**src/rtl/mem_loader.sv**
```systemverilog
// Program loader: receives a length/payload/checksum byte stream and writes the payload to memory from address 0.
// It keeps the CPU held until a load has completed with a passing checksum.
module mem_loader #(
  parameter int unsigned AW = 4,
  parameter int unsigned DW = 8
) (
  input  logic          clk,
  input  logic          clr_n,
  input  logic          start,
  input  logic          in_valid,
  input  logic [DW-1:0] in_data,
  output logic          in_ready,
  output logic          ld_write,
  output logic [AW-1:0] ld_addr,
  output logic [DW-1:0] ld_data,
  output logic          cpu_hold,
  output logic          busy,
  output logic          done,
  output logic          err
);

  localparam int unsigned DEPTH = 1 << AW;

  typedef enum logic [2:0] {
    S_IDLE,
    S_LEN,
    S_DATA,
    S_SUM,
    S_RUN,
    S_ERROR
  } state_t;

  state_t        state, state_nxt;
  logic [AW-1:0] addr, addr_nxt;
  logic [AW-1:0] last, last_nxt;
  logic [DW-1:0] sum, sum_nxt;
  logic          ld_write_nxt;
  logic [AW-1:0] ld_addr_nxt;
  logic [DW-1:0] ld_data_nxt;
  logic          in_ready_nxt, busy_nxt, cpu_hold_nxt, done_nxt, err_nxt;
  logic          xfer;
  logic          len_ok;

  assign xfer   = in_valid && in_ready;
  assign len_ok = (in_data != '0) && (32'(in_data) <= DEPTH);

  // State, counters and all outputs share one register stage
  always_ff @(posedge clk or negedge clr_n) begin
    if (!clr_n) begin
      state    <= S_IDLE;
      addr     <= '0;
      last     <= '0;
      sum      <= '0;
      ld_write <= 1'b0;
      ld_addr  <= '0;
      ld_data  <= '0;
      in_ready <= 1'b0;
      busy     <= 1'b0;
      cpu_hold <= 1'b1;
      done     <= 1'b0;
      err      <= 1'b0;
    end else begin
      state    <= state_nxt;
      addr     <= addr_nxt;
      last     <= last_nxt;
      sum      <= sum_nxt;
      ld_write <= ld_write_nxt;
      ld_addr  <= ld_addr_nxt;
      ld_data  <= ld_data_nxt;
      in_ready <= in_ready_nxt;
      busy     <= busy_nxt;
      cpu_hold <= cpu_hold_nxt;
      done     <= done_nxt;
      err      <= err_nxt;
    end
  end

  // Next state, datapath updates and output decode of the next state
  always_comb begin
    state_nxt    = state;
    addr_nxt     = addr;
    last_nxt     = last;
    sum_nxt      = sum;
    ld_write_nxt = 1'b0;
    ld_addr_nxt  = ld_addr;
    ld_data_nxt  = ld_data;

    unique case (state)
      S_IDLE, S_RUN, S_ERROR: begin
        if (start) state_nxt = S_LEN;
      end
      S_LEN: begin
        if (xfer) begin
          if (len_ok) begin
            // Keep N-1 so that N = 2^AW still fits in AW bits
            last_nxt  = AW'(in_data - DW'(1));
            sum_nxt   = '0;
            addr_nxt  = '0;
            state_nxt = S_DATA;
          end else begin
            state_nxt = S_ERROR;
          end
        end
      end
      S_DATA: begin
        if (xfer) begin
          ld_write_nxt = 1'b1;
          ld_addr_nxt  = addr;
          ld_data_nxt  = in_data;
          sum_nxt      = DW'(sum + in_data);
          addr_nxt     = AW'(addr + AW'(1));
          if (addr == last) state_nxt = S_SUM;
        end
      end
      S_SUM: begin
        if (xfer) state_nxt = (DW'(sum + in_data) == '0) ? S_RUN : S_ERROR;
      end
      default: state_nxt = S_IDLE;
    endcase

    in_ready_nxt = (state_nxt == S_LEN) || (state_nxt == S_DATA) || (state_nxt == S_SUM);
    busy_nxt     = in_ready_nxt;
    cpu_hold_nxt = (state_nxt != S_RUN);
    done_nxt     = (state_nxt == S_RUN);
    err_nxt      = (state_nxt == S_ERROR);
  end

endmodule
```
**config.mk**
```make
export PLATFORM = asap7
export DESIGN_NAME = mem_loader
export DESIGN_NICKNAME = d
export VERILOG_FILES = /design/src/rtl/mem_loader.sv
export SDC_FILE = /design/constraint.sdc
export NUM_CORES = 1
export LEC_CHECK = 0
export ABC_CLOCK_PERIOD_IN_PS = 340
export BUFFER_PORTS_ARGS = -buffer_cell BUFx2_ASAP7_75t_R
export CAP_MARGIN = 20
export CORE_UTILIZATION = 59
export CORNER = BC
export DETAILED_ROUTE_END_ITERATION = 8
export HOLD_SLACK_MARGIN = 5.0
export PLACE_DENSITY = 0.9
export SLEW_MARGIN = 20
export SYNTH_ARGS = -nofsm -noshare
export SYNTH_HDL_FRONTEND = slang
export SYNTH_SLANG_ARGS = --single-unit
```
**constraint.sdc**
```tcl
# times in ps, capacitances in fF
create_clock -name clk -period 340 [get_ports clk]
set_clock_uncertainty 10 [all_clocks]
set_input_delay 68 -clock clk [delete_from_list [all_inputs] [get_ports clk]]
set_output_delay 68 -clock clk [all_outputs]
set_load 5 [all_outputs]
```
==> metrics, run 1 <==
M4 wire len=just under 60 µm; FF-to-FF End=done; Final Setup Violations=0; DR WL/cell=between 1.5 and 2 µm; Worst Max-Slew Pin Slew=around 120 ps; Clock Latency Late Sink=40 ps; XOR/XNOR Fraction of Synth Area=0.0713; Root Driver=BUFx2; number of core rows=27; Fmax=between 3000 and 4000 MHz; Die Y=between 9 and 10 µm; grt total ovfl=0; Worst EP arrival=327 ps; CTS sink count=36; top post-synthesis cells by area=DFFASRHQNx1 40%, AO21x1 5.9%, OA21x2 5.1%; Inserted Clock Buffers=5; Reg-to-Reg Start=sum[0]; Setup TNS=0 ps; die span in x=just under 10 µm; Yosys warning total=1; Global Route Usage Sum=0.0856; Max VDD drop=about 3.8 mV; diodes inserted=0; CTS clk-pin slew, worst paths=between 20 and 30 ps; global-route wire length before repair=around 1000 µm; initial core utilization=0.619; Yosys cell types=35; RePlAce Congestion=around 0.53; P_leak=approximately 0.020 µW; I/O Pins=30; vias in the first global route=roughly 2200; die area=~90 µm²; status=complete, no violations; M2 WL=~220 µm; post-route ant nets=0; Clock Path Buffers=2; pwr/cell area=between 20000 and 25000 mW/mm²; crit path time final=approximately 310 ps; Seq cells post-synth=36; utilization of the core after routing=0.713; adder-cell share of the synthesized area=0.0175; worst reg2reg path depth=10; post-route clock period utilization=0.912; hold crit path type=flip-flop to flip-flop; CTS tree=built; Worst Hold Path EP=sum[1]; slew margin rel.=0.618; largest family of logic cells by synthesized area=compound AO/OA/AOI/OAI gates; fillcell total=~290; Compound-Gate Fraction of Synth Area=0.257; pin count of the biggest net entering global routing=37; Core Region=55.1 µm²; top-count cell post-synth=DFFASRHQNx1; hold wc startpoint=sum[1]; RSZ-0062 raised after global routing=no; DRC Markers=0; sequential area share after synthesis=0.400; Mapped Cells=about 250; total of max-cap violations=0; Nets=~320; 1st-iter DRT viols=55; hold violation count in the final report=0; Routed WL=just over 600 µm; via/cell ratio=between 6 and 7; Hold Buf Count CTS=0; synthesized cell area=around 34 µm²; Post-synth top flop=DFFASRHQNx1; synth-to-layout area growth=15.1%; fin. max-slew vios=0; list of most frequent post-synthesis cells=36 x DFFASRHQNx1, 35 x INVx1, 23 x AO21x1; PortBufs=29; Post-CTS Setup Bufs=0; share of post-route cells with drive strength above 1=0.340; Avg Cell Area, Syn=~0.14 µm²; Worst Setup Start Kind=flip-flop; simple-gate portion of the synthesized area=0.175; dpl hpwl=approximately 450 µm; worst hold path stage count=1; Yosys top cell area share=0.400; area leader, netlist=DFFASRHQNx1; PostCTS Resize Cnt=0; Pre-antenna DRT Iters=4; Critical Path Sink Type=flip-flop; DR WL M3=~310 µm; r2r setup slk=roughly 30 ps; Vias=around 2400; CP max FO=5; crit path kind=flip-flop to flip-flop; H-tree level count=2; ys async rst share=1.00; Req. time, crit path=357 ps
-- kinds of logic after synthesis --
logic type                 Yosys count
other                                1
xor gates and xnor gates            15
buffers and inverters               48
adders and majority gates            4
DFF                                 36
and+or+nand+nor                     66
AOI/OAI and AO/OA                   76
-- layout make-up --
class                      instances  area [µm²]  area share
multi-input combinational        161        17.8       0.453
clock buffer                       6       0.598      0.0152
inverter                          37        1.65      0.0419
timing repair buffer              31        2.29      0.0583
tap                               54        1.57      0.0401
tie                               36        1.57      0.0401
clock inverter                     2       0.160     0.00408
sequential                        36        13.6       0.347
-- critical path, stage by stage (launching register included) --
cell and delay [ps]:
DFFASRHQNx1 58, INVx1 21, AND2x2 20, FAx1 20, XNOR2x1 26, AO32x1 27, AO31x2 15, OR5x1 31
OR5x1 35, OA31x2 23, NOR2x1 9
-- registers in the layout (all words and copies together), names as in the netlist --
| name | count |
|---|---|
| done | 1 |
| ld_write | 1 |
| last | 4 |
| ld_data | 8 |
| state | 3 |
| err | 1 |
| addr | 4 |
| sum | 8 |
| ld_addr | 4 |
| cpu_hold | 1 |
| busy | 1 |
-- placed cells by master (no fill, tap or decap), types with 2 or more instances in the layout --
master / n
OAI22x1: 2
OR3x1: 6
AO32x1: 2
AND4x1: 2
AND3x1: 11
DFFASRHQNx1: 36
TIEHIx1: 36
OA31x2: 3
MAJx2: 3
OR4x1: 2
OA21x2: 17
AO21x1: 23
AOI211x1: 3
XNOR2x2: 8
AO22x1: 4
OR2x2: 6
INVx1: 35
BUFx3: 2
NOR2x1: 6
AO221x1: 4
OR5x1: 3
XOR2x2: 5
XNOR2x1: 2
AND2x2: 16
OA211x2: 4
INVx2: 2
AOI21x1: 7
BUFx2: 34
NAND2x1: 13
OAI21x1: 6
-- worst max-delay path by stage --
stage / start / end / slack (ps) / cells past startpoint
3_3_place_gp: in_data[0] / busy / 34 / 10
2_1_floorplan: in_data[0] / busy / 28 / 10
4_1_cts: sum[0] / done / 30 / 10
5_1_grt: sum[0] / done / 23 / 10
6_report: sum[0] / done / 30 / 10
3_5_place_dp: in_data[0] / busy / 32 / 10
-- report_power, final --
part | internal, µW | leakage, µW | switching [µW]
combinational | 202 | 0.0154 | 209
sequential | 220 | 0.00396 | 61.0
clock | 43.4 | 0.000560 | 59.6
-- stage by stage --
step / instances / hold WS [ps] / total power, µW / cell area, µm² / setup slack [ps]
3_3_place_gp: 355 / 31.9 / 688 / 38.5 / 33.5
6_report: 363 / 32.3 / 795 / 39.3 / 30.0
4_1_cts: 363 / 32.0 / 795 / 39.3 / 30.2
5_1_grt: 363 / 32.4 / 819 / 39.3 / 23.1
2_1_floorplan: 281 / 29.8 / 638 / 35.7 / 28.4
3_5_place_dp: 355 / 32.1 / 695 / 38.5 / 31.5
-- layer usage --
metal  global-route usage  share of wire  vias to the layer above
M7                      0              0                        -
M6                      0              0                        0
M5                 0.0248          0.028                        0
M4                 0.0274          0.096                       19
M3                  0.185           0.51                      128
M2                  0.178           0.36                     1300
M1                      -              -                      914
No activity file was read; power rests on OpenSTA's default activity.
==> run 2, diff against run 1 <==
--- a/config.mk
+++ b/config.mk
@@ -5,9 +5,11 @@
 export SDC_FILE = /design/constraint.sdc
 export NUM_CORES = 1
 export LEC_CHECK = 0
+export ABC_AREA = 1
 export ABC_CLOCK_PERIOD_IN_PS = 340
 export BUFFER_PORTS_ARGS = -buffer_cell BUFx2_ASAP7_75t_R
 export CAP_MARGIN = 20
+export CORE_ASPECT_RATIO = 1.4
 export CORE_UTILIZATION = 59
 export CORNER = BC
 export DETAILED_ROUTE_END_ITERATION = 8
==> run 2 against run 1 <==
Effect of this change: non-clock buffer count is the same; wire length shrank 3.3%; largest power group unchanged; first-iteration DRC count grew 15%; total power grew 6.7%; sequential share of layout area shrank 1.5 points; sequential power shrank 5%; highest routed layer unchanged; sequential cell count is the same; hold slack gained 0.53 ps; maximum frequency grew 17%; synthesized cell count grew 11%; critical path type unchanged.
==> metrics, run 2 <==
post-route clock period utilization=0.780 (-0.132); DR WL M3=331 µm (+6.8%); Seq cells post-synth=36 (unchanged); CP max stage cell=DFFASRHQNx1; crit path time final=265 ps (-44.9 ps); M2 WL=191 µm (-12%); Final Setup Violations=0 (unchanged); Core Region=58.2 µm² (+5.6%); die span in x=8.59 µm (-11%); Worst EP arrival=282 ps (-45 ps); hold violation count in the final report=0 (unchanged); Avg Cell Area, Syn=0.131 µm² (-5.4%); diodes inserted=0 (unchanged); PostCTS Resize Cnt=0 (unchanged); CTS clk-pin slew, worst paths=26 ps (about the same); synthesized cell area=35.8 µm² (+5.0%); via/cell ratio=5.81 (-11%); H-tree level count=2 (unchanged); Vias=2335 (-1.1%); Pre-antenna DRT Iters=2 (-2); Nets=348 (+8.4%); PortBufs=29 (unchanged); Yosys warning total=1 (unchanged); fillcell total=310 (+8.8%); Post-synth top flop=DFFASRHQNx1; Critical Path Sink Type=flip-flop; I/O Pins=30 (unchanged); M4 wire len=39 µm (-33%); Final WS setup=74.9 ps (+44.9 ps); Max VDD drop=3.88 mV (+1.3%); Inserted Clock Buffers=5 (unchanged); CP peak stage delay=65 ps (+6 ps); CTS tree=built; post-route ant nets=0 (unchanged); DR WL/cell=1.45 µm (-13%); top-count cell post-synth=INVx1; Setup TNS=0 ps (unchanged); pin count of the biggest net entering global routing=37 (unchanged); area leader, netlist=DFFASRHQNx1; initial core utilization=0.615 (-0.00400); hold crit path type=input port to async pin; top post-synthesis cells by area=DFFASRHQNx1 38%, NOR2x1 7.3%, NAND2x1 6.1%; worst hold slack=32.8 ps (+0.532 ps); dpl hpwl=455 µm (+1.1%); Mapped Cells=273 (+11%); slew margin rel.=0.607 (-0.0116); Root Driver=BUFx2; Hold Buf Count CTS=0 (unchanged); top flop regs=ld_data (8), sum (8); pwr/cell area=20600 mW/mm² (+2.1%); fin. max-slew vios=0 (unchanged); RePlAce Congestion=0.514 (-3.5%); status=complete, no violations; Clock Latency Late Sink=39 ps (about the same); 1st-iter DRT viols=63 (+15%); Req. time, crit path=357 ps (about the same); Clock Path Buffers=2 (unchanged); vias in the first global route=2281 (+2.0%); global-route wire length before repair=991 µm (+0.51%); Global Route Usage Sum=0.0804 (-0.00521); most frequent cells in the layout=48 x INVx1, 36 x DFFASRHQNx1, 36 x TIEHIx1; list of most frequent post-synthesis cells=48 x INVx1, 36 x DFFASRHQNx1, 30 x NOR2x1; Yosys cell types=32 (-8.6%); Routed WL=584 µm (-3.3%); grt total ovfl=0 (unchanged); Fmax=3770 MHz (+17%); number of core rows=33 (+22%); ys async rst share=1.00 (unchanged); sequential area share after synthesis=0.381 (-0.0189); Die Y=11.2 µm (+17%); RSZ-0062 raised after global routing=no; Yosys top cell area share=0.381 (-0.0189); crit path kind=flip-flop to flip-flop; synth-to-layout area growth=14.7%; crit-path cells=INVx1 > FAx1 > INVx1 > NAND2x2 > OAI21x1 > XOR2x2 > NAND2x1 > NOR2x1 > NAND2x1 > AOI21x1 > NAND2x2 > INVx4; share of post-route cells with drive strength above 1=0.253 (-0.0868); CP max FO=6 (+1); P_leak=0.0213 µW (+7.1%); CTS sink count=36 (unchanged); Worst Setup Start Kind=flip-flop; DRC Markers=0 (unchanged); die area=96.3 µm² (+4.4%); Post-CTS Setup Bufs=0 (unchanged); Placement Setup Slack=47.0 ps (+15.5 ps); utilization of the core after routing=0.705 (-0.00721); commonest non-fill, non-tap cell in the layout=INVx1; total of max-cap violations=0 (unchanged); Worst Max-Slew Pin Slew=126 ps (+3.72 ps)
run 2: cell types whose count changed after synthesis, moves of 5 or more:
cell     change
AND2x2      -11
AND3x1       +6
OA21x2      -10
XOR2x2       +5
INVx1       +13
OR3x1        -6
NOR2x1      +24
NAND2x1     +12
OR2x2        -6
run 2: logic make-up (layout without fill, tap and decap cells):
| family | Yosys count | in the layout | synth area share |
|---|---|---|---|
| fa+ha+maj | 1 | 1 | 0.00570 |
| other cells | 1 | 36 | 0.00122 |
| xor+xnor | 18 | 18 | 0.0818 |
| compound gates | 55 | 55 | 0.166 |
| buf+inv | 68 | 96 | 0.109 |
| simple gates | 94 | 94 | 0.254 |
| flops | 36 | 36 | 0.381 |
run 2: worst max-delay path, delay by kind of cell (launching register included):
family / cells / cell delay, ps
adder cells (fa/ha/maj): 1 / 27
XOR/XNOR: 1 / 28
AND/OR/NAND/NOR: 5 / 54
buffers and inverters: 3 / 39
flip-flops: 1 / 65
AO/OA/AOI/OAI: 2 / 30
run 2: area by class of cell:
cell class | count | area (µm²) | share of cell area
inverters | 57 | 2.68 | 0.0653
repair buffers | 31 | 2.29 | 0.0557
tie cells | 36 | 1.57 | 0.0383
clock inverters | 1 | 0.0729 | 0.00177
multi-input cells | 168 | 18.2 | 0.443
clock buffers | 7 | 0.671 | 0.0163
well taps | 66 | 1.92 | 0.0469
flip-flops and latches | 36 | 13.6 | 0.332
run 2: final timing paths:
| path | startpoint | end | slack, ps | cells past startpoint |
|---|---|---|---|---|
| worst max-delay path | sum[1] | done | 75 | 12 |
| worst min-delay path | clr_n | ld_write | 33 | 1 |
| min in group clk | addr[3] | addr[3] | 34 | 1 |
| worst max register to register | sum[1] | done | 75 | 12 |
| worst min register to register | addr[3] | addr[3] | 34 | 1 |
| max in group asynchronous | clr_n | cpu_hold | 229 | 1 |
run 2: stage by stage:
step,instance area (µm²),power [µW],cells
floorplan,37.4,700,308
global placement,40.3,743,394
detailed placement,40.3,750,394
CTS,41.1,849,402
global route,41.1,877,402
finish,41.1,848,402
run 2: routing by layer:
layer | share of wire | vias up | global-route usage
M1 | - | 925 | -
M2 | 0.33 | 1265 | 0.154
M3 | 0.57 | 119 | 0.189
M4 | 0.067 | 26 | 0.0154
M5 | 0.038 | 0 | 0.0310
M6 | 0 | 0 | 0
M7 | 0 | - | 0
run 2: power by group:
group	switching, µW	leakage, µW	internal [µW]
logic	278	0.0170	203
clock network	55.3	0.000538	45.1
registers	60.1	0.00379	207
==> run 3, diff against run 2 <==
--- a/config.mk
+++ b/config.mk
@@ -6,7 +6,7 @@
 export NUM_CORES = 1
 export LEC_CHECK = 0
 export ABC_AREA = 1
-export ABC_CLOCK_PERIOD_IN_PS = 340
+export ABC_CLOCK_PERIOD_IN_PS = 250
 export BUFFER_PORTS_ARGS = -buffer_cell BUFx2_ASAP7_75t_R
 export CAP_MARGIN = 20
 export CORE_ASPECT_RATIO = 1.4
==> constraint.sdc (replaced) <==
# times in ps, capacitances in fF
create_clock -name clk -period 250 [get_ports clk]
set_clock_uncertainty 10 [all_clocks]
set_input_delay 50 -clock clk [delete_from_list [all_inputs] [get_ports clk]]
set_output_delay 50 -clock clk [all_outputs]
set_load 5 [all_outputs]
==> run 3 against run 2 <==
Effect of this change: combinational power rose by 46%; sequential cell count did not move; critical path depth is the same; critical path type unchanged; largest power group unchanged; total power rose by 40%; via count rose by 0.94%; largest cell class unchanged; non-clock buffer count increased by 12.
==> metrics, run 3 (synthesis gave the netlist of run 2 again) <==
hold crit path type=input port to async pin; DR WL M3=343 µm (+3.6%); Worst Max-Slew Pin Slew=66.3 ps (-59.5 ps); via/cell ratio=5.69 (-2.0%); PortBufs=29 (unchanged); M2 WL=195 µm (+2.1%); synth-to-layout area growth=17.6%; Vias=2357 (+0.94%); Clock Path Buffers=2 (unchanged); RSZ-0062 raised after global routing=yes; 1st-iter DRT viols=30 (-52%); Routed WL=596 µm (+2.1%); CTS tree=built; Worst Setup Start Kind=flip-flop; Post-CTS Setup Bufs=0 (unchanged); Core Region=58.2 µm² (unchanged); most used cell, CP=NAND2x1; Global Route Usage Sum=0.0832 (+0.00277); utilization of the core after routing=0.724 (+0.0183); most frequent cells in the layout=48 x INVx1, 36 x DFFASRHQNx1, 36 x TIEHIx1; CP max FO=4 (-2); die span in x=8.59 µm (unchanged); crit-path cells=NOR2x2 > FAx1 > INVx1 > NAND2x2 > NOR2x1 > NAND2x1 > NAND3x1 > NAND2x1 > NOR2x1 > NAND2x1 > AOI21x1 > NAND2x2; vias in the first global route=2374 (+4.1%); Req. time, crit path=265 ps (-92 ps); I/O Pins=30 (unchanged); Pre-antenna DRT Iters=2 (unchanged); CP peak stage delay=52 ps (-13 ps); share of post-route cells with drive strength above 1=0.279 (+0.0258); grt total ovfl=0 (unchanged); CP bufs+invs=1 (-2); crit path time final=244 ps (-21.3 ps); CP max stage cell=DFFASRHQNx1; pin count of the biggest net entering global routing=21 (-43%); Fmax=4100 MHz (+8.7%); Root Driver=BUFx2; DR WL/cell=1.44 µm (-0.90%); Pwr Total=1190 µW (+40%); Critical Path Sink Type=flip-flop; DRC Markers=0 (unchanged); CTS sink count=36 (unchanged); P_leak=0.0225 µW (+5.5%); Hold Buf Count CTS=0 (unchanged); dpl hpwl=495 µm (+9.0%); initial core utilization=0.615 (unchanged); Clock Latency Late Sink=39 ps (about the same); Worst EP arrival=259 ps (-24 ps); fin. max-slew vios=0 (unchanged); total of max-cap violations=0 (unchanged); post-route ant nets=0 (unchanged); commonest non-fill, non-tap cell in the layout=INVx1; RePlAce Congestion=0.526 (+2.3%); cell family with most CP delay=simple AND/OR/NAND/NOR gates; die area=96.3 µm² (unchanged); pwr/cell area=28300 mW/mm² (+37%); slew margin rel.=0.793 (+0.186); Final Setup Violations=0 (unchanged); diodes inserted=0 (unchanged); r2r setup slk=6 ps (-69 ps); H-tree level count=2 (unchanged); post-route clock period utilization=0.975 (+0.196); status=complete, no violations; top flop regs=ld_data (8), sum (8); Nets=360 (+3.4%); hold violation count in the final report=0 (unchanged); CTS clk-pin slew, worst paths=27 ps (about the same); number of core rows=33 (unchanged); crit path kind=flip-flop to flip-flop; Max VDD drop=4.90 mV (+26%); M4 wire len=41 µm (+5.1%); PostCTS Resize Cnt=0 (unchanged); Inserted Clock Buffers=5 (unchanged); global-route wire length before repair=1.03 mm (+4.2%); Die Y=11.2 µm (unchanged)
run 3: cell count changes in the layout (fill, tap and decap cells not counted), sizes merged:
cell,change
BUF,+11
INV,+1
run 3: per-layer routing:
metal | global-route usage | vias up | part of all wire
M3 | 0.200 | 110 | 0.58
M7 | 0 | - | 0
M2 | 0.160 | 1277 | 0.33
M6 | 0 | 0 | 0
M1 | - | 948 | -
M4 | 0.0138 | 22 | 0.069
M5 | 0.0251 | 0 | 0.025
run 3: path summary, 6_finish.rpt:
check,start,endpoint,depth (start not counted)
setup reg to reg,sum[0],cpu_hold,12
setup / recovery,sum[0],cpu_hold,12
max in group asynchronous,clr_n,ld_data[4],2
hold / removal,clr_n,sum[5],1
min in group clk,in_data[7],ld_data[7],3
hold reg to reg,addr[3],addr[3],1
run 3: layout make-up:
| class | count | area, µm² |
|---|---|---|
| Clock buffer | 6 | 0.598 |
| Tie cell | 36 | 1.57 |
| Multi-Input combinational cell | 168 | 18.2 |
| Clock inverter | 2 | 0.160 |
| Sequential cell | 36 | 13.6 |
| Fill cell | 318 | 16.1 |
| Inverter | 57 | 2.68 |
| Timing Repair Buffer | 43 | 3.34 |
| Tap cell | 66 | 1.92 |
run 3: through the flow:
stage / std cells / setup WS [ps] / instance area (µm²) / setup TNS (ps) / hold WS [ps]
after detailed placement: 405 / -13.0 / 41.3 / -46.6 / 33.8
after floorplan: 308 / 3.90 / 37.4 / 0 / 14.2
final: 414 / 6.17 / 42.1 / 0 / 5.21
after global routing: 414 / -3.55 / 42.1 / -6.05 / 5.43
after global placement: 405 / -8.79 / 41.3 / -23.3 / 33.1
after CTS: 413 / 3.36 / 42.0 / 0 / 6.01
run 3: report_power, final:
| group | switching, µW | internal (µW) |
|---|---|---|
| Sequential | 72.2 | 281 |
| Clock | 78.5 | 58.9 |
| Combinational | 396 | 304 |
| Total | 547 | 644 |
